--- src/rtl/load_store_unit.sv ---
// load_store_unit
//   Single-outstanding RV32I load/store unit between a CPU request/response
//   port and a word-oriented memory port. Each request is checked for
//   funct3 legality and alignment. Stores are replicated across the word
//   with byte enables. Loads fetch the aligned word, then extract and extend
//   the addressed byte or halfword.
//
//   Build option: define LSU_TIMEOUT_EN to bound the read-response wait to
//   TIMEOUT_CYCLES cycles. On expiry the unit returns resp_error=1. Without
//   the macro the unit waits indefinitely.
//
//   Parameters
//     TIMEOUT_CYCLES  read-response wait limit in cycles (min 2, default 16)
//   Ports
//     clk, reset                  clock; asynchronous active-high reset
//     req_valid/req_ready         CPU request handshake (ready only in IDLE)
//     req_write, req_funct3       1=store; RV32I load/store funct3
//     req_addr, req_wdata         byte address; store data
//     resp_valid                  one-cycle registered response strobe
//     resp_rdata, resp_error      extended load data; error flag
//     mem_req_valid/mem_req_ready memory request handshake
//     mem_write, mem_addr         store flag; word-aligned address
//     mem_wdata, mem_byte_en      formatted store data; byte enables
//     mem_rsp_valid, mem_rdata    read response strobe; full aligned word
module load_store_unit #(
  parameter int unsigned TIMEOUT_CYCLES = 16
) (
  input  logic        clk,
  input  logic        reset,
  input  logic        req_valid,
  output logic        req_ready,
  input  logic        req_write,
  input  logic [2:0]  req_funct3,
  input  logic [31:0] req_addr,
  input  logic [31:0] req_wdata,
  output logic        resp_valid,
  output logic [31:0] resp_rdata,
  output logic        resp_error,
  output logic        mem_req_valid,
  input  logic        mem_req_ready,
  output logic        mem_write,
  output logic [31:0] mem_addr,
  output logic [31:0] mem_wdata,
  output logic [3:0]  mem_byte_en,
  input  logic        mem_rsp_valid,
  input  logic [31:0] mem_rdata
);

  if (TIMEOUT_CYCLES < 2) begin : g_bad_timeout
    $error("load_store_unit: TIMEOUT_CYCLES must be at least 2");
  end

  typedef enum logic [1:0] {
    IDLE     = 2'd0,
    ISSUE    = 2'd1,
    WAIT_RSP = 2'd2,
    DONE     = 2'd3
  } state_t;

  state_t      state;
  logic        cap_write;
  logic [2:0]  cap_funct3;
  logic [1:0]  cap_offset;
  logic        mem_write_q;
  logic [31:0] mem_addr_q;
  logic [31:0] mem_wdata_q;
  logic [3:0]  mem_byte_en_q;
  logic        resp_valid_q;
  logic        resp_error_q;
  logic [31:0] resp_rdata_q;

`ifdef LSU_TIMEOUT_EN
  localparam int unsigned TO_W = $clog2(TIMEOUT_CYCLES);
  localparam logic [TO_W-1:0] TO_LAST = TO_W'(TIMEOUT_CYCLES - 1);
  logic [TO_W-1:0] to_cnt;
`endif

  // Request decode
  logic        funct3_legal;
  logic        misaligned;
  logic [31:0] st_wdata;
  logic [3:0]  st_byte_en;

  always_comb begin
    funct3_legal = 1'b0;
    case (req_funct3)
      3'b000, 3'b001, 3'b010: funct3_legal = 1'b1;
      3'b100, 3'b101:         funct3_legal = ~req_write;
      default:                funct3_legal = 1'b0;
    endcase
    // funct3[1:0] gives the access size for every legal encoding
    misaligned = ((req_funct3[1:0] == 2'b01) && req_addr[0]) ||
                 ((req_funct3[1:0] == 2'b10) && (req_addr[1:0] != 2'b00));
  end

  always_comb begin
    st_wdata   = req_wdata;
    st_byte_en = 4'b1111;
    case (req_funct3[1:0])
      2'b00: begin
        st_wdata   = {4{req_wdata[7:0]}};
        st_byte_en = 4'b0001 << req_addr[1:0];
      end
      2'b01: begin
        st_wdata   = {2{req_wdata[15:0]}};
        st_byte_en = req_addr[1] ? 4'b1100 : 4'b0011;
      end
      default: begin
        st_wdata   = req_wdata;
        st_byte_en = 4'b1111;
      end
    endcase
  end

  // Load extraction from the returned word
  logic [7:0]  ld_byte;
  logic [15:0] ld_half;
  logic [31:0] ld_data;

  always_comb begin
    ld_byte = mem_rdata[{cap_offset, 3'b000} +: 8];
    ld_half = cap_offset[1] ? mem_rdata[31:16] : mem_rdata[15:0];
    case (cap_funct3)
      3'b000:  ld_data = {{24{ld_byte[7]}}, ld_byte};
      3'b001:  ld_data = {{16{ld_half[15]}}, ld_half};
      3'b100:  ld_data = {24'd0, ld_byte};
      3'b101:  ld_data = {16'd0, ld_half};
      default: ld_data = mem_rdata;
    endcase
  end

  always_ff @(posedge clk or posedge reset) begin
    if (reset) begin
      state         <= IDLE;
      cap_write     <= 1'b0;
      cap_funct3    <= '0;
      cap_offset    <= '0;
      mem_write_q   <= 1'b0;
      mem_addr_q    <= '0;
      mem_wdata_q   <= '0;
      mem_byte_en_q <= '0;
      resp_valid_q  <= 1'b0;
      resp_error_q  <= 1'b0;
      resp_rdata_q  <= '0;
`ifdef LSU_TIMEOUT_EN
      to_cnt        <= '0;
`endif
    end else begin
      case (state)
        IDLE: begin
          // req_ready is high throughout IDLE outside reset
          if (req_valid) begin
            cap_write  <= req_write;
            cap_funct3 <= req_funct3;
            cap_offset <= req_addr[1:0];
            if (funct3_legal && !misaligned) begin
              state         <= ISSUE;
              mem_write_q   <= req_write;
              mem_addr_q    <= {req_addr[31:2], 2'b00};
              mem_wdata_q   <= req_write ? st_wdata : '0;
              mem_byte_en_q <= req_write ? st_byte_en : 4'b1111;
            end else begin
              state        <= DONE;
              resp_valid_q <= 1'b1;
              resp_error_q <= 1'b1;
              resp_rdata_q <= '0;
            end
          end
        end
        ISSUE: begin
          if (mem_req_ready) begin
            if (cap_write) begin
              state        <= DONE;
              resp_valid_q <= 1'b1;
              resp_error_q <= 1'b0;
              resp_rdata_q <= '0;
            end else begin
              state <= WAIT_RSP;
`ifdef LSU_TIMEOUT_EN
              to_cnt <= '0;
`endif
            end
          end
        end
        WAIT_RSP: begin
          if (mem_rsp_valid) begin
            state        <= DONE;
            resp_valid_q <= 1'b1;
            resp_error_q <= 1'b0;
            resp_rdata_q <= ld_data;
          end
`ifdef LSU_TIMEOUT_EN
          // to_cnt counts completed WAIT_RSP cycles; a response in the
          // final cycle takes priority over expiry
          else if (to_cnt == TO_LAST) begin
            state        <= DONE;
            resp_valid_q <= 1'b1;
            resp_error_q <= 1'b1;
            resp_rdata_q <= '0;
          end else begin
            to_cnt <= to_cnt + 1'b1;
          end
`endif
        end
        DONE: begin
          state        <= IDLE;
          resp_valid_q <= 1'b0;
          resp_error_q <= 1'b0;
          resp_rdata_q <= '0;
        end
        default: state <= IDLE;
      endcase
    end
  end

  assign req_ready     = (state == IDLE) & ~reset;
  assign resp_valid    = resp_valid_q;
  assign resp_error    = resp_error_q;
  assign resp_rdata    = resp_rdata_q;
  assign mem_req_valid = (state == ISSUE);
  assign mem_write     = mem_write_q;
  assign mem_addr      = mem_addr_q;
  assign mem_wdata     = mem_wdata_q;
  assign mem_byte_en   = mem_byte_en_q;

endmodule

--- config.mk ---
export PLATFORM = ihp-sg13g2
export DESIGN_NAME = load_store_unit
export DESIGN_NICKNAME = d
export VERILOG_FILES = /design/src/rtl/load_store_unit.sv
export SDC_FILE = /design/constraint.sdc
export NUM_CORES = 1
export LEC_CHECK = 0
export BUFFER_PORTS_ARGS = -buffer_cell sg13g2_buf_2
export CORE_ASPECT_RATIO = 1.1
export CORE_MARGIN = 17
export CORE_UTILIZATION = 47
export CTS_CLUSTER_DIAMETER = 30
export DETAILED_ROUTE_END_ITERATION = 10
export PLACE_DENSITY = 0.77
export SLEW_MARGIN = 15
export SYNTH_ARGS = -nofsm -noshare
export SYNTH_HDL_FRONTEND = slang
export SYNTH_SLANG_ARGS = --single-unit
--- constraint.sdc ---
create_clock -name clk -period 5.1 [get_ports clk]
set_input_delay 0.51 -clock clk [delete_from_list [all_inputs] [get_ports clk]]
set_output_delay 0.51 -clock clk [all_outputs]
set_load 0.03 [all_outputs]
==> out/results.md, run 1 <==
| Stage | Metric | Reported |
|:---|:---|:---|
| power and ir drop | Highest ir drop seen on vdd | 3.95 mV |
| floorplan | Top-level I/O count | 210 |
| power and ir drop | Leakage power of the design | 577 nW |
| run | Max_cap viols | 0 |
| setup path | Arrival @ worst endpoint | 2080 ps |
| floorplan | Tapcells inserted | 0 |
| clock network | CTS root buf | sg13g2_buf_8 |
| timing | Unrepaired setup endpoints after global routing | no |
| route | DRT antenna net count | 0 |
| route | Initial drt markers | 327 |
| power and ir drop | Overall power consumption | 0.00371 W |
| synth | Post-Syn Area per Cell | 17.8 µm² |
| clock network | Worst-case clock buffer depth | 2 |
| setup path | Maximum fanout along the worst path | 8 |
| clock network | Sinks on Clock Net | 109 |
| hold path | Worst min path class | register to register |
| synth | Count of unique library cells instantiated by Yosys | 27 |
| synth | Post-synthesis instance total | 543 |
| synth | Area of the mapped netlist | 9670 µm² |
| timing | Worst clock skew on the final layout | 6.71 ps |
| global route | Combined global-route utilization of all metal layers | 9.55% |
| placement | HPWL after DPL | 18.9 mm |
| layout | Number of nets in the finished design | 891 |
| clock network | Setup Fix Bufs, Post-CTS | 0 |
| layout | Most frequent cells in the layout | sg13g2_buf_2 (207), sg13g2_dfrbpq_1 (109), sg13g2_nand2_1 (87), sg13g2_buf_1 (61), sg13g2_o21ai_1 (57) |
| layout | Area Overhead vs Synth | 26.5% |
| layout | Final Util | 60.9% |
| timing | Final hold violations | 0 |
| power and ir drop | PwrDens | 303 nW/µm² |
| timing | Slew HR | 87.5% |
| setup path | Cell at the slowest stage of the critical path | sg13g2_a221oi_1 |
| route | Routed length per placed instance | 29.0 µm |
| setup path | CP endpoint kind | register |
| synth | Part of the Yosys area used for sequential elements | 55.2% |
| run status | Failing checks | max-fanout violations |
| route | Drt first pass iters | 4 |
| synth | Number of warnings printed during yosys synthesis | 1 |
| floorplan | Chip height | 184 µm |
| floorplan | Die span in x | 171 µm |
| route | Vias per cell | 6.00 |
| clock network | Count of hold buffers inserted by post-cts repair | 0 |
| layout | Most frequent standard cell in the layout excluding fill and tap cells | sg13g2_buf_2 |
| timing | Final Cycle Share | 37.3% |
| floorplan | Core area | 20100 µm² |
| clock network | Depth of the CTS H-tree | 4 |
| timing | Final worst path period need | 1900 ps |
| placement | RePlAce Congestion | 0.596 |
| clock network | Source-to-sink clock delay at the later pin of the worst-skew pair | 300 ps |
| layout | Non-Filler Cell Area, Final | 12200 µm² |
| setup path | Critical path data required time | 5280 ps |
| clock network | Reg clk slew, reported paths | 30 ps |
| placement | Placed inst area | 11500 µm² |
| layout | Post-layout instance count excluding filler cells | 787 |
| clock network | Number of clock buffers inserted by TritonCTS | 17 |
| setup path | Classification of the worst setup path | input pin to register |
| layout | Fraction of layout cells with a size suffix above 1 | 29.4% |
| timing | Final-layout setup total negative slack | 0 ps |
| global route | Total grt overflow | 0 |
| timing | Tightest Pin Transition | 313 ps |
| global route | Initial antenna violation count | 0 |
| placement | Placed cell count | 767 |
| route | Drc violations | 0 |
| clock network | Number of resized instances in the post-cts repair step | 0 |
| global route | Number of global-route vias before repair | 5033 |
| run status | Result of the run | finished, violations left |
| floorplan | DIE AREA | 31500 µm² |
| setup path | Type of origin of the critical path | input pin |
| timing | Total of endpoints with negative setup slack in the final report | 0 |
| placement | Port buffer count | 207 |
| route | DR vias | 4721 |
| route | Routed Wire Length | 22.8 mm |
| setup path | CP max stage delay | 250 ps |
| synth | Post-synth top flop | sg13g2_dfrbpq_1 |
| setup path | Most frequent CP cell | sg13g2_buf_1 |
| timing | Number of max-fanout violations in the final report | 1 |
| layout | ANT cells | 0 |
| synth | Count of state elements after synthesis | 109 |
| global route | Wire length of the first global-routing pass | 34.3 mm |
| floorplan | Total number of placement rows | 39 |
| timing | Maximum achievable frequency | 526 MHz |
| global route | Largest net degree at the start of global routing | 17 |
| floorplan | Effective utilization at floorplan | 48.1% |
| clock network | CTS tree | built |
| timing | Number of max-slew violations in the final report | 0 |
| setup path | Cell breakdown of the critical path | buf_2, a221oi_1, nor2_2, nor2_2, buf_1, buf_1, buf_1, mux2_1 |
cells by family (layout without fill, tap and decap cells):
group           count (synthesis)  after routing  share of synthesized area (%)
simple gates                  189            189                           16.6
compound gates                148            148                           14.9
flops                         109            109                           55.2
buf+inv                        59            302                           6.30
mux                            37             37                           6.94
other cells                     1              2                         0.0750
where the power goes:
part | internal [W] | total (W) | switching (W)
clock network | 0.000471 | 0.000710 | 0.000239
logic | 0.000440 | 0.00119 | 0.000747
registers | 0.00167 | 0.00181 | 0.000142
total | 0.00258 | 0.00371 | 0.00113
synthesized netlist by cell type (all sizes together), types with 10 or more instances:
| master | number | share of area, % |
|---|---|---|
| a21o | 12 | 1.6 |
| a21oi | 55 | 5.2 |
| a22oi | 22 | 2.5 |
| and2 | 10 | 0.94 |
| buf | 45 | 5.5 |
| dfrbpq | 109 | 55 |
| inv | 14 | 0.79 |
| mux2 | 37 | 6.9 |
| nand2 | 87 | 6.5 |
| nand2b | 14 | 1.3 |
| nand3 | 32 | 3.0 |
| nor2b | 24 | 2.3 |
| o21ai | 57 | 5.3 |
critical path: cells and delay by family:
family,cells,cell delay [ps]
buffers and inverters,4,810
AO/OA/AOI/OAI,1,250
AND/OR/NAND/NOR,2,290
multiplexers,1,210
final timing paths:
path                                     from        endpoint  slack [ps]  depth (start not counted)
worst max-delay path              req_addr[0]    mem_addr[12]        3200                          8
worst min register to register  mem_wdata[20]   mem_wdata[20]         280                          2
worst max register to register       state[1]    mem_addr[12]        3360                          7
worst min-delay path            mem_wdata[20]   mem_wdata[20]         280                          2
max in group asynchronous               reset  resp_rdata[18]        3350                          7
min in group asynchronous               reset        state[0]         510                          2
through the flow:
step	setup slack, ps	hold WS [ps]
2_1_floorplan	2510	270
3_3_place_gp	3030	271
3_5_place_dp	2910	276
4_1_cts	3220	284
5_1_grt	3090	295
6_report	3200	281
per-layer routing:
metal / part of all wire (%) / GRT usage [%] / vias up / wire, µm
Metal1: - / - / 2432 / -
Metal2: 52 / 23.6 / 2174 / 11900
Metal3: 46 / 15.5 / 113 / 10400
Metal4: 2.1 / 0 / 2 / 480
Metal5: 0.14 / 0 / - / 33
state kept, by name, summed over array words and instances (netlist names):
signal	flops
resp_valid	1
mem_addr	30
resp_error	1
cap_write	1
mem_byte_en	4
state	2
mem_wdata	32
cap_offset	2
cap_funct3	3
mem_write	1
resp_rdata	32
cell type report:
type / instances / area, µm²
timing repair buffer: 268 / 2320
clock inverter: 3 / 16.3
multi-input combinational: 374 / 3720
sequential: 109 / 5340
inverter: 14 / 76.2
fill: 1039 / 7860
tie: 2 / 14.5
clock buffer: 17 / 749
(Power assumes the default switching activity.)
==> run 2, diff against run 1 <==
--- a/config.mk
+++ b/config.mk
@@ -8,10 +8,10 @@
 export BUFFER_PORTS_ARGS = -buffer_cell sg13g2_buf_2
 export CORE_ASPECT_RATIO = 1.1
 export CORE_MARGIN = 17
-export CORE_UTILIZATION = 47
+export CORE_UTILIZATION = 46
 export CTS_CLUSTER_DIAMETER = 30
 export DETAILED_ROUTE_END_ITERATION = 10
-export PLACE_DENSITY = 0.77
+export PLACE_DENSITY = 0.79
 export SLEW_MARGIN = 15
 export SYNTH_ARGS = -nofsm -noshare
 export SYNTH_HDL_FRONTEND = slang
==> constraint.sdc (replaced) <==
create_clock -name clk -period 1.6 [get_ports clk]
set_input_delay 0.16 -clock clk [delete_from_list [all_inputs] [get_ports clk]]
set_output_delay 0.16 -clock clk [all_outputs]
set_load 0.03 [all_outputs]
==> run 2 against run 1 <==
  * The flow still finishes with violations (max-fanout violations)
  * Power rose to 3.2 times the previous value
  * Sequential power rose to 3.2 times the previous value
  * Core utilization about the same
==> out/results.md, run 2 (synthesis results as in run 1) <==
| Stage | Metric | Reported | vs previous |
|:---|:---|:---|:---|
| layout | Most frequent cells in the layout | sg13g2_buf_2 (212), sg13g2_dfrbpq_1 (109), sg13g2_nand2_1 (87), sg13g2_buf_1 (70), sg13g2_o21ai_1 (57) | was sg13g2_buf_2 (207), sg13g2_dfrbpq_1 (109), sg13g2_nand2_1 (87), sg13g2_buf_1 (61), sg13g2_o21ai_1 (57) |
| layout | Filler cell count in the final layout | 1037 | was 1039 |
| global route | Fraction of Metal3 tracks used by global routing | 15.4% | was 15.5% |
| power and ir drop | Share of total power in sequential cells | 48.7% | was 48.9% |
| timing | Slew HR | 86.4% | was 87.5% |
| setup path | Maximum fanout along the worst path | 8 | unchanged |
| placement | HPWL after DPL | 19.4 mm | was 18.9 mm |
| hold path | Number of cells traversed by the worst hold path | 2 | unchanged |
| layout | Multi-input gate area in the final layout | 3720 µm² | unchanged |
| global route | Initial antenna violation count | 0 | unchanged |
| timing | Number of max-slew violations in the final report | 0 | unchanged |
| timing | Final-layout setup total negative slack | 0 ps | unchanged |
| run status | Failing checks | max-fanout violations | unchanged |
| setup path | Arrival @ worst endpoint | 1540 ps | was 2080 ps |
| timing | Tightest Pin Transition | 342 ps | was 313 ps |
| placement | Pre-CTS setup slack | 150 ps | was 2910 ps |
| clock network | CTS tree | built | unchanged |
| power and ir drop | Overall power consumption | 0.0119 W | was 0.00371 W |
| timing | Unrepaired setup endpoints after global routing | no | unchanged |
| timing | Maximum achievable frequency | 721 MHz |  |
| route | DR vias | 4771 | was 4721 |
| route | Vias per cell | 5.95 | was 6.00 |
| clock network | Count of hold buffers inserted by post-cts repair | 0 | unchanged |
| power and ir drop | Combinational share of power | 32.4% | was 32.0% |
| setup path | Critical path data required time | 1750 ps | was 5280 ps |
| power and ir drop | Highest ir drop seen on vdd | 7.87 mV | was 3.95 mV |
| floorplan | Die span in x | 172 µm | was 171 µm |
| clock network | Sinks on Clock Net | 109 | unchanged |
| hold path | Worst min path class | input pin to register | was register to register |
| route | Detailed-routed wire length on Metal3 | 10.6 mm | was 10.4 mm |
| placement | Port buffer count | 207 | unchanged |
| timing | Total of endpoints with negative setup slack in the final report | 0 | unchanged |
| clock network | Setup Fix Bufs, Post-CTS | 0 | unchanged |
| floorplan | Top-level I/O count | 210 | unchanged |
| floorplan | DIE AREA | 32100 µm² | was 31500 µm² |
| floorplan | Tapcells inserted | 0 | unchanged |
| clock network | Worst-case clock buffer depth | 2 | unchanged |
| placement | Placed cell count | 782 | was 767 |
| layout | Fraction of layout cells with a size suffix above 1 | 29.7% | was 29.4% |
| power and ir drop | Power spent charging and discharging nets | 0.00359 W | was 0.00113 W |
| route | Routed Wire Length | 23.2 mm | was 22.8 mm |
| route | Initial drt markers | 321 | was 327 |
| power and ir drop | Leakage power of the design | 588 nW | was 577 nW |
| timing | Final Cycle Share | 86.6% |  |
| power and ir drop | Switching Share | 30.2% | was 30.4% |
| setup path | R2R cell count | 6 | was 7 |
| global route | Highest-utilization routing layer at the global route stage | Metal2 | unchanged |
| timing | Worst clock skew on the final layout | 3.83 ps | was 6.71 ps |
| layout | Area Overhead vs Synth | 27.9% | was 26.5% |
| global route | Wire length of the first global-routing pass | 34.7 mm | was 34.3 mm |
| timing | Worst setup slack after layout | 214 ps | was 3200 ps |
| route | Metal2 layer wirelength in the final routing | 12.0 mm | was 11.9 mm |
| layout | Post-layout instance count excluding filler cells | 802 | was 787 |
| clock network | Source-to-sink clock delay at the later pin of the worst-skew pair | 290 ps | was 300 ps |
| clock network | Number of clock buffers inserted by TritonCTS | 17 | unchanged |
| clock network | CTS root buf | sg13g2_buf_8 | unchanged |
| floorplan | Core area | 20300 µm² | was 20100 µm² |
| layout | Sequential standard cell area | 5340 µm² | unchanged |
| global route | Largest net degree at the start of global routing | 17 | unchanged |
| power and ir drop | Clock network fraction of design power | 18.9% | was 19.1% |
| route | Routed length per placed instance | 29.0 µm | about the same |
| global route | Total grt overflow | 0 | unchanged |
| run | Max_cap viols | 0 | unchanged |
| global route | Metal4 routing resource usage after global routing | 0.0846% | was 0% |
| global route | Number of global-route vias before repair | 4969 | was 5033 |
| floorplan | Chip height | 186 µm | was 184 µm |
| floorplan | Effective utilization at floorplan | 47.6% | was 48.1% |
| power and ir drop | Cell internal power dissipation | 0.00831 W | was 0.00258 W |
| layout | Number of nets in the finished design | 906 | was 891 |
| clock network | Reg clk slew, reported paths | 30 ps | about the same |
| layout | ANT cells | 0 | unchanged |
| setup path | Type of origin of the critical path | register | was input pin |
| timing | Final worst path period need | 1390 ps |  |
| placement | RePlAce Congestion | 0.585 | was 0.596 |
| route | Drc violations | 0 | unchanged |
| setup path | CP endpoint kind | register | unchanged |
| clock network | Number of resized instances in the post-cts repair step | 0 | unchanged |
| global route | Metal2 Use GR | 23.3% | was 23.6% |
| clock network | Depth of the CTS H-tree | 4 | unchanged |
| timing | Final hold violations | 0 | unchanged |
| power and ir drop | PwrDens | 962 nW/µm² | was 303 nW/µm² |
| global route | Combined global-route utilization of all metal layers | 9.51% | was 9.55% |
| route | Drt first pass iters | 4 | unchanged |
| route | Metal4 routed wirelength | 660 µm | was 480 µm |
| floorplan | Total number of placement rows | 39 | unchanged |
| run status | Result of the run | finished, violations left | unchanged |
| route | DRT antenna net count | 0 | unchanged |
| timing | Number of max-fanout violations in the final report | 1 | unchanged |
| setup path | Classification of the worst setup path | register to register | was input pin to register |
| layout | Most frequent standard cell in the layout excluding fill and tap cells | sg13g2_buf_2 | unchanged |
## run 2: cell types whose count changed in the layout (fill, tap and decap cells not counted)
cell,delta
sg13g2_buf_2,+5
sg13g2_buf_8,+1
sg13g2_buf_1,+9
sg13g2_inv_2,+1
sg13g2_inv_1,-1
## run 2: final timing paths
kind | start | end | slack [ps]
worst max register to register | state[1] | mem_wdata[16] | 210
worst min-delay path | req_addr[27] | mem_addr[27] | 60
min in group asynchronous | reset | state[1] | 120
worst max-delay path | state[1] | mem_wdata[16] | 210
max in group asynchronous | reset | mem_addr[13] | 940
worst min register to register | resp_rdata[6] | resp_rdata[6] | 280
## run 2: critical path, cell delays in order, from the launching register on
cell and delay [ps]:
sg13g2_dfrbpq_1 230, sg13g2_nor2_2 120, sg13g2_nand2_1 200, sg13g2_buf_1 170, sg13g2_or3_1 210, sg13g2_buf_1 170, sg13g2_o21ai_1 140
## run 2: per-stage QoR
step	area [µm²]	hold WS (ps)	utilization [%]
finish	12400	56.7	60.9
global route	12400	27.7	60.9
CTS	12400	32.9	60.9
detailed placement	11600	273	57.1
global placement	11600	272	57.1
floorplan	9680	268	-
## run 2: power groups by stage
stage / Sequential, W / Combinational, W / Clock, W
after floorplan: 0.00667 / 0.00157 / 0
after global placement: 0.00581 / 0.00378 / 0
after detailed placement: 0.00584 / 0.00387 / 0
after CTS: 0.00582 / 0.00388 / 0.00229
after global routing: 0.00591 / 0.00415 / 0.00237
final: 0.00580 / 0.00385 / 0.00225
## run 2: final cells by class
class / instances / area share [%]
Sequential cell: 109 / 43.2
Multi-Input combinational cell: 374 / 30.1
Timing Repair Buffer: 283 / 19.8
Clock buffer: 17 / 6.06
Inverter: 14 / 0.631
Clock inverter: 3 / 0.132
Tie cell: 2 / 0.117
## run 2: layer usage
layer / vias up / share of wire [%]
Metal1: 2475 / -
Metal2: 2190 / 52
Metal3: 106 / 45
Metal4: 0 / 2.8
Metal5: - / 0
==> run 3, diff against run 2 <==
--- a/config.mk
+++ b/config.mk
@@ -8,10 +8,10 @@
 export BUFFER_PORTS_ARGS = -buffer_cell sg13g2_buf_2
 export CORE_ASPECT_RATIO = 1.1
 export CORE_MARGIN = 17
-export CORE_UTILIZATION = 46
+export CORE_UTILIZATION = 47
 export CTS_CLUSTER_DIAMETER = 30
 export DETAILED_ROUTE_END_ITERATION = 10
-export PLACE_DENSITY = 0.79
+export PLACE_DENSITY = 0.86
 export SLEW_MARGIN = 15
 export SYNTH_ARGS = -nofsm -noshare
 export SYNTH_HDL_FRONTEND = slang
==> constraint.sdc (replaced) <==
create_clock -name clk -period 1.4 [get_ports clk]
set_input_delay 0.14 -clock clk [delete_from_list [all_inputs] [get_ports clk]]
set_output_delay 0.14 -clock clk [all_outputs]
set_load 0.03 [all_outputs]
==> run 3 against run 2 <==
  * The flow still finishes with violations (max-fanout violations)
  * Sequential power rose by 14%
  * Clock power rose by 14%
  * Final cell count increased by 1.4%
  * Sequential cell count stayed put
  * Critical endpoint is now resp_rdata[9]
  * Largest power group unchanged
  * Highest routed layer is now Metal5
==> out/results.md, run 3 (synthesis results as in run 1) <==
| Stage | Metric | Reported | vs previous |
|:---|:---|:---|:---|
| timing | Worst clock skew on the final layout | 12.6 ps | was 3.83 ps |
| power and ir drop | PwrDens | 1080 nW/µm² | was 962 nW/µm² |
| setup path | R2R cell count | 8 | was 6 |
| timing | Tightest Pin Transition | 304 ps | was 342 ps |
| floorplan | Effective utilization at floorplan | 48.1% | was 47.6% |
| run | Max_cap viols | 0 | unchanged |
| layout | Fraction of layout cells with a size suffix above 1 | 30.4% | was 29.7% |
| clock network | CTS root buf | sg13g2_buf_8 | unchanged |
| setup path | Crit Reg-Reg Endpoint | resp_rdata[9] | was mem_wdata[16] |
| global route | Initial antenna violation count | 0 | unchanged |
| global route | Wire length of the first global-routing pass | 34.1 mm | was 34.7 mm |
| global route | Largest net degree at the start of global routing | 17 | unchanged |
| power and ir drop | Overall power consumption | 0.0136 W | was 0.0119 W |
| global route | Number of global-route vias before repair | 4952 | was 4969 |
| timing | Final Cycle Share | 92.2% | was 86.6% |
| placement | RePlAce Congestion | 0.581 | was 0.585 |
| setup path | Type of origin of the critical path | register | unchanged |
| setup path | Maximum fanout along the worst path | 8 | unchanged |
| layout | Most frequent standard cell in the layout excluding fill and tap cells | sg13g2_buf_2 | unchanged |
| floorplan | Die span in x | 171 µm | was 172 µm |
| hold path | End of the worst hold path | mem_addr[23] | was mem_addr[27] |
| layout | Most frequent cells in the layout | sg13g2_buf_2 (215), sg13g2_dfrbpq_1 (109), sg13g2_nand2_1 (86), sg13g2_buf_1 (64), sg13g2_o21ai_1 (57) | was sg13g2_buf_2 (212), sg13g2_dfrbpq_1 (109), sg13g2_nand2_1 (87), sg13g2_buf_1 (70), sg13g2_o21ai_1 (57) |
| timing | Final-layout setup total negative slack | 0 ps | unchanged |
| route | Metal4 routed wirelength | 534 µm | was 660 µm |
| hold path | Start point of the worst hold path | req_addr[23] | was req_addr[27] |
| floorplan | Top-level I/O count | 210 | unchanged |
| clock network | Number of clock buffers inserted by TritonCTS | 17 | unchanged |
| layout | ANT cells | 0 | unchanged |
| route | Initial drt markers | 272 | was 321 |
| layout | Number of nets in the finished design | 917 | was 906 |
| clock network | Reg clk slew, reported paths | 30 ps | about the same |
| route | DRT antenna net count | 0 | unchanged |
| clock network | Depth of the CTS H-tree | 4 | unchanged |
| route | DR vias | 4752 | was 4771 |
| timing | Number of max-fanout violations in the final report | 1 | unchanged |
| route | Drt first pass iters | 6 | was 4 |
| floorplan | Total number of placement rows | 39 | unchanged |
| setup path | CP endpoint kind | register | unchanged |
| power and ir drop | Highest ir drop seen on vdd | 16.0 mV | was 7.87 mV |
| layout | Area Overhead vs Synth | 30.3% | was 27.9% |
| timing | Slew HR | 87.9% | was 86.4% |
| global route | Total grt overflow | 0 | unchanged |
| setup path | Register-to-register setup slack | 110 ps | was 210 ps |
| timing | Final worst path period need | 1290 ps | was 1390 ps |
| setup path | Arrival @ worst endpoint | 1450 ps | was 1540 ps |
| floorplan | Core area | 20100 µm² | was 20300 µm² |
| setup path | Startpoint of the lowest-slack register-to-register path | state[0] | was state[1] |
| run status | Failing checks | max-fanout violations | unchanged |
| route | Vias per cell | 5.85 | was 5.95 |
| route | Drc violations | 0 | unchanged |
| route | Metal2 layer wirelength in the final routing | 12.0 mm | about the same |
| timing | Number of max-slew violations in the final report | 0 | unchanged |
| setup path | Critical path data required time | 1560 ps | was 1750 ps |
| route | Routed length per placed instance | 28.1 µm | was 29.0 µm |
| floorplan | DIE AREA | 31500 µm² | was 32100 µm² |
| route | Detailed-routed wire length on Metal3 | 10.3 mm | was 10.6 mm |
| route | Routed Wire Length | 22.9 mm | was 23.2 mm |
| power and ir drop | Cell internal power dissipation | 0.00951 W | was 0.00831 W |
| clock network | Sinks on Clock Net | 109 | unchanged |
| power and ir drop | Combinational share of power | 32.4% | about the same |
| hold path | Worst min path class | input pin to register | unchanged |
| timing | Total of endpoints with negative setup slack in the final report | 0 | unchanged |
| run status | Result of the run | finished, violations left | unchanged |
| floorplan | Chip height | 184 µm | was 186 µm |
| timing | Final hold violations | 0 | unchanged |
| global route | Combined global-route utilization of all metal layers | 9.66% | was 9.51% |
| power and ir drop | Power spent charging and discharging nets | 0.00409 W | was 0.00359 W |
| timing | Maximum achievable frequency | 775 MHz | was 721 MHz |
| placement | HPWL after DPL | 18.8 mm | was 19.4 mm |
| clock network | CTS tree | built | unchanged |
| clock network | Worst-case clock buffer depth | 2 | unchanged |
| power and ir drop | Switching Share | 30.1% | was 30.2% |
| power and ir drop | Clock network fraction of design power | 18.9% | about the same |
| floorplan | Tapcells inserted | 0 | unchanged |
| power and ir drop | Share of total power in sequential cells | 48.7% | about the same |
| placement | Port buffer count | 207 | unchanged |
| hold path | Number of cells traversed by the worst hold path | 2 | unchanged |
| setup path | Classification of the worst setup path | register to register | unchanged |
| clock network | Source-to-sink clock delay at the later pin of the worst-skew pair | 300 ps | was 290 ps |
| power and ir drop | Leakage power of the design | 567 nW | was 588 nW |
==> run 3: cell types whose count changed in the layout (fill, tap and decap cells not counted) <==
cell                  change
sg13g2_buf_2              +3
sg13g2_buf_8              +3
sg13g2_buf_1              -6
sg13g2_nand2_2            +1
sg13g2_nand2_1            -1
sg13g2_buf_4              +2
sg13g2_dlygate4sd3_1      +9
==> run 3: timing repair <==
action / in CTS / in global routing
setup endpoints to repair: 0 / 17
gates resized for setup: 0 / 3
endpoints found under the hold margin: 6 / 3
hold buffers: 6 / 3
setup buffers: 0 / 3
==> run 3: worst max-delay path, stage by stage, from the launching register on <==
cell and delay [ps]:
sg13g2_dfrbpq_1 230, sg13g2_buf_1 150, sg13g2_nand3_1 110, sg13g2_nand3b_1 90
sg13g2_nand3_1 180, sg13g2_buf_1 110, sg13g2_buf_1 130, sg13g2_nand2_1 70
sg13g2_nand3_1 90
==> run 3: stage by stage <==
step | utilization, % | instance area [µm²] | hold WS (ps) | worst slack [ps] | instances
3_5_place_dp | 58.0 | 11700 | 272 | 101 | 781
4_1_cts | 62.3 | 12500 | 0.955 | 11.0 | 807
3_3_place_gp | 58.0 | 11600 | 271 | 159 | 779
2_1_floorplan | - | 9680 | 248 | 97.6 | 544
5_1_grt | 62.7 | 12600 | 0.694 | -31.2 | 813
6_report | 62.7 | 12600 | 33.3 | 109 | 813
==> run 3: power by group through the flow <==
stage               Clock (W)  Combinational (W)  Sequential (W)
finish                0.00257            0.00441         0.00662
floorplan                   0            0.00180         0.00762
global route          0.00272            0.00476         0.00675
global placement            0            0.00428         0.00664
CTS                   0.00261            0.00439         0.00664
detailed placement          0            0.00439         0.00665
==> run 3: worst max path at each step <==
| stage | from | endpoint | slack, ps | cells after the start |
|---|---|---|---|---|
| after floorplan | reset | cap_funct3[0] | 100 | 1 |
| after global placement | req_addr[0] | resp_rdata[28] | 160 | 8 |
| after detailed placement | req_addr[0] | resp_rdata[16] | 100 | 8 |
| after CTS | state[0] | resp_rdata[20] | 10 | 8 |
| after global routing | state[0] | resp_rdata[21] | -30 | 8 |
| final | state[0] | resp_rdata[9] | 110 | 8 |
==> run 3: area by class of cell <==
type | count | area (µm²)
fillers | 999 | 7490
flip-flops and latches | 109 | 5340
multi-input cells | 374 | 3720
repair buffers | 294 | 2690
clock buffers | 17 | 749
inverters | 14 | 78.0
clock inverters | 3 | 16.3
tie cells | 2 | 14.5
==> run 3: per-layer routing <==
layer,part of all wire (%),vias up,GRT usage (%)
Metal1,-,2486,-
Metal2,52,2149,23.8
Metal3,45,114,15.6
Metal4,2.3,3,0
Metal5,0.083,-,0
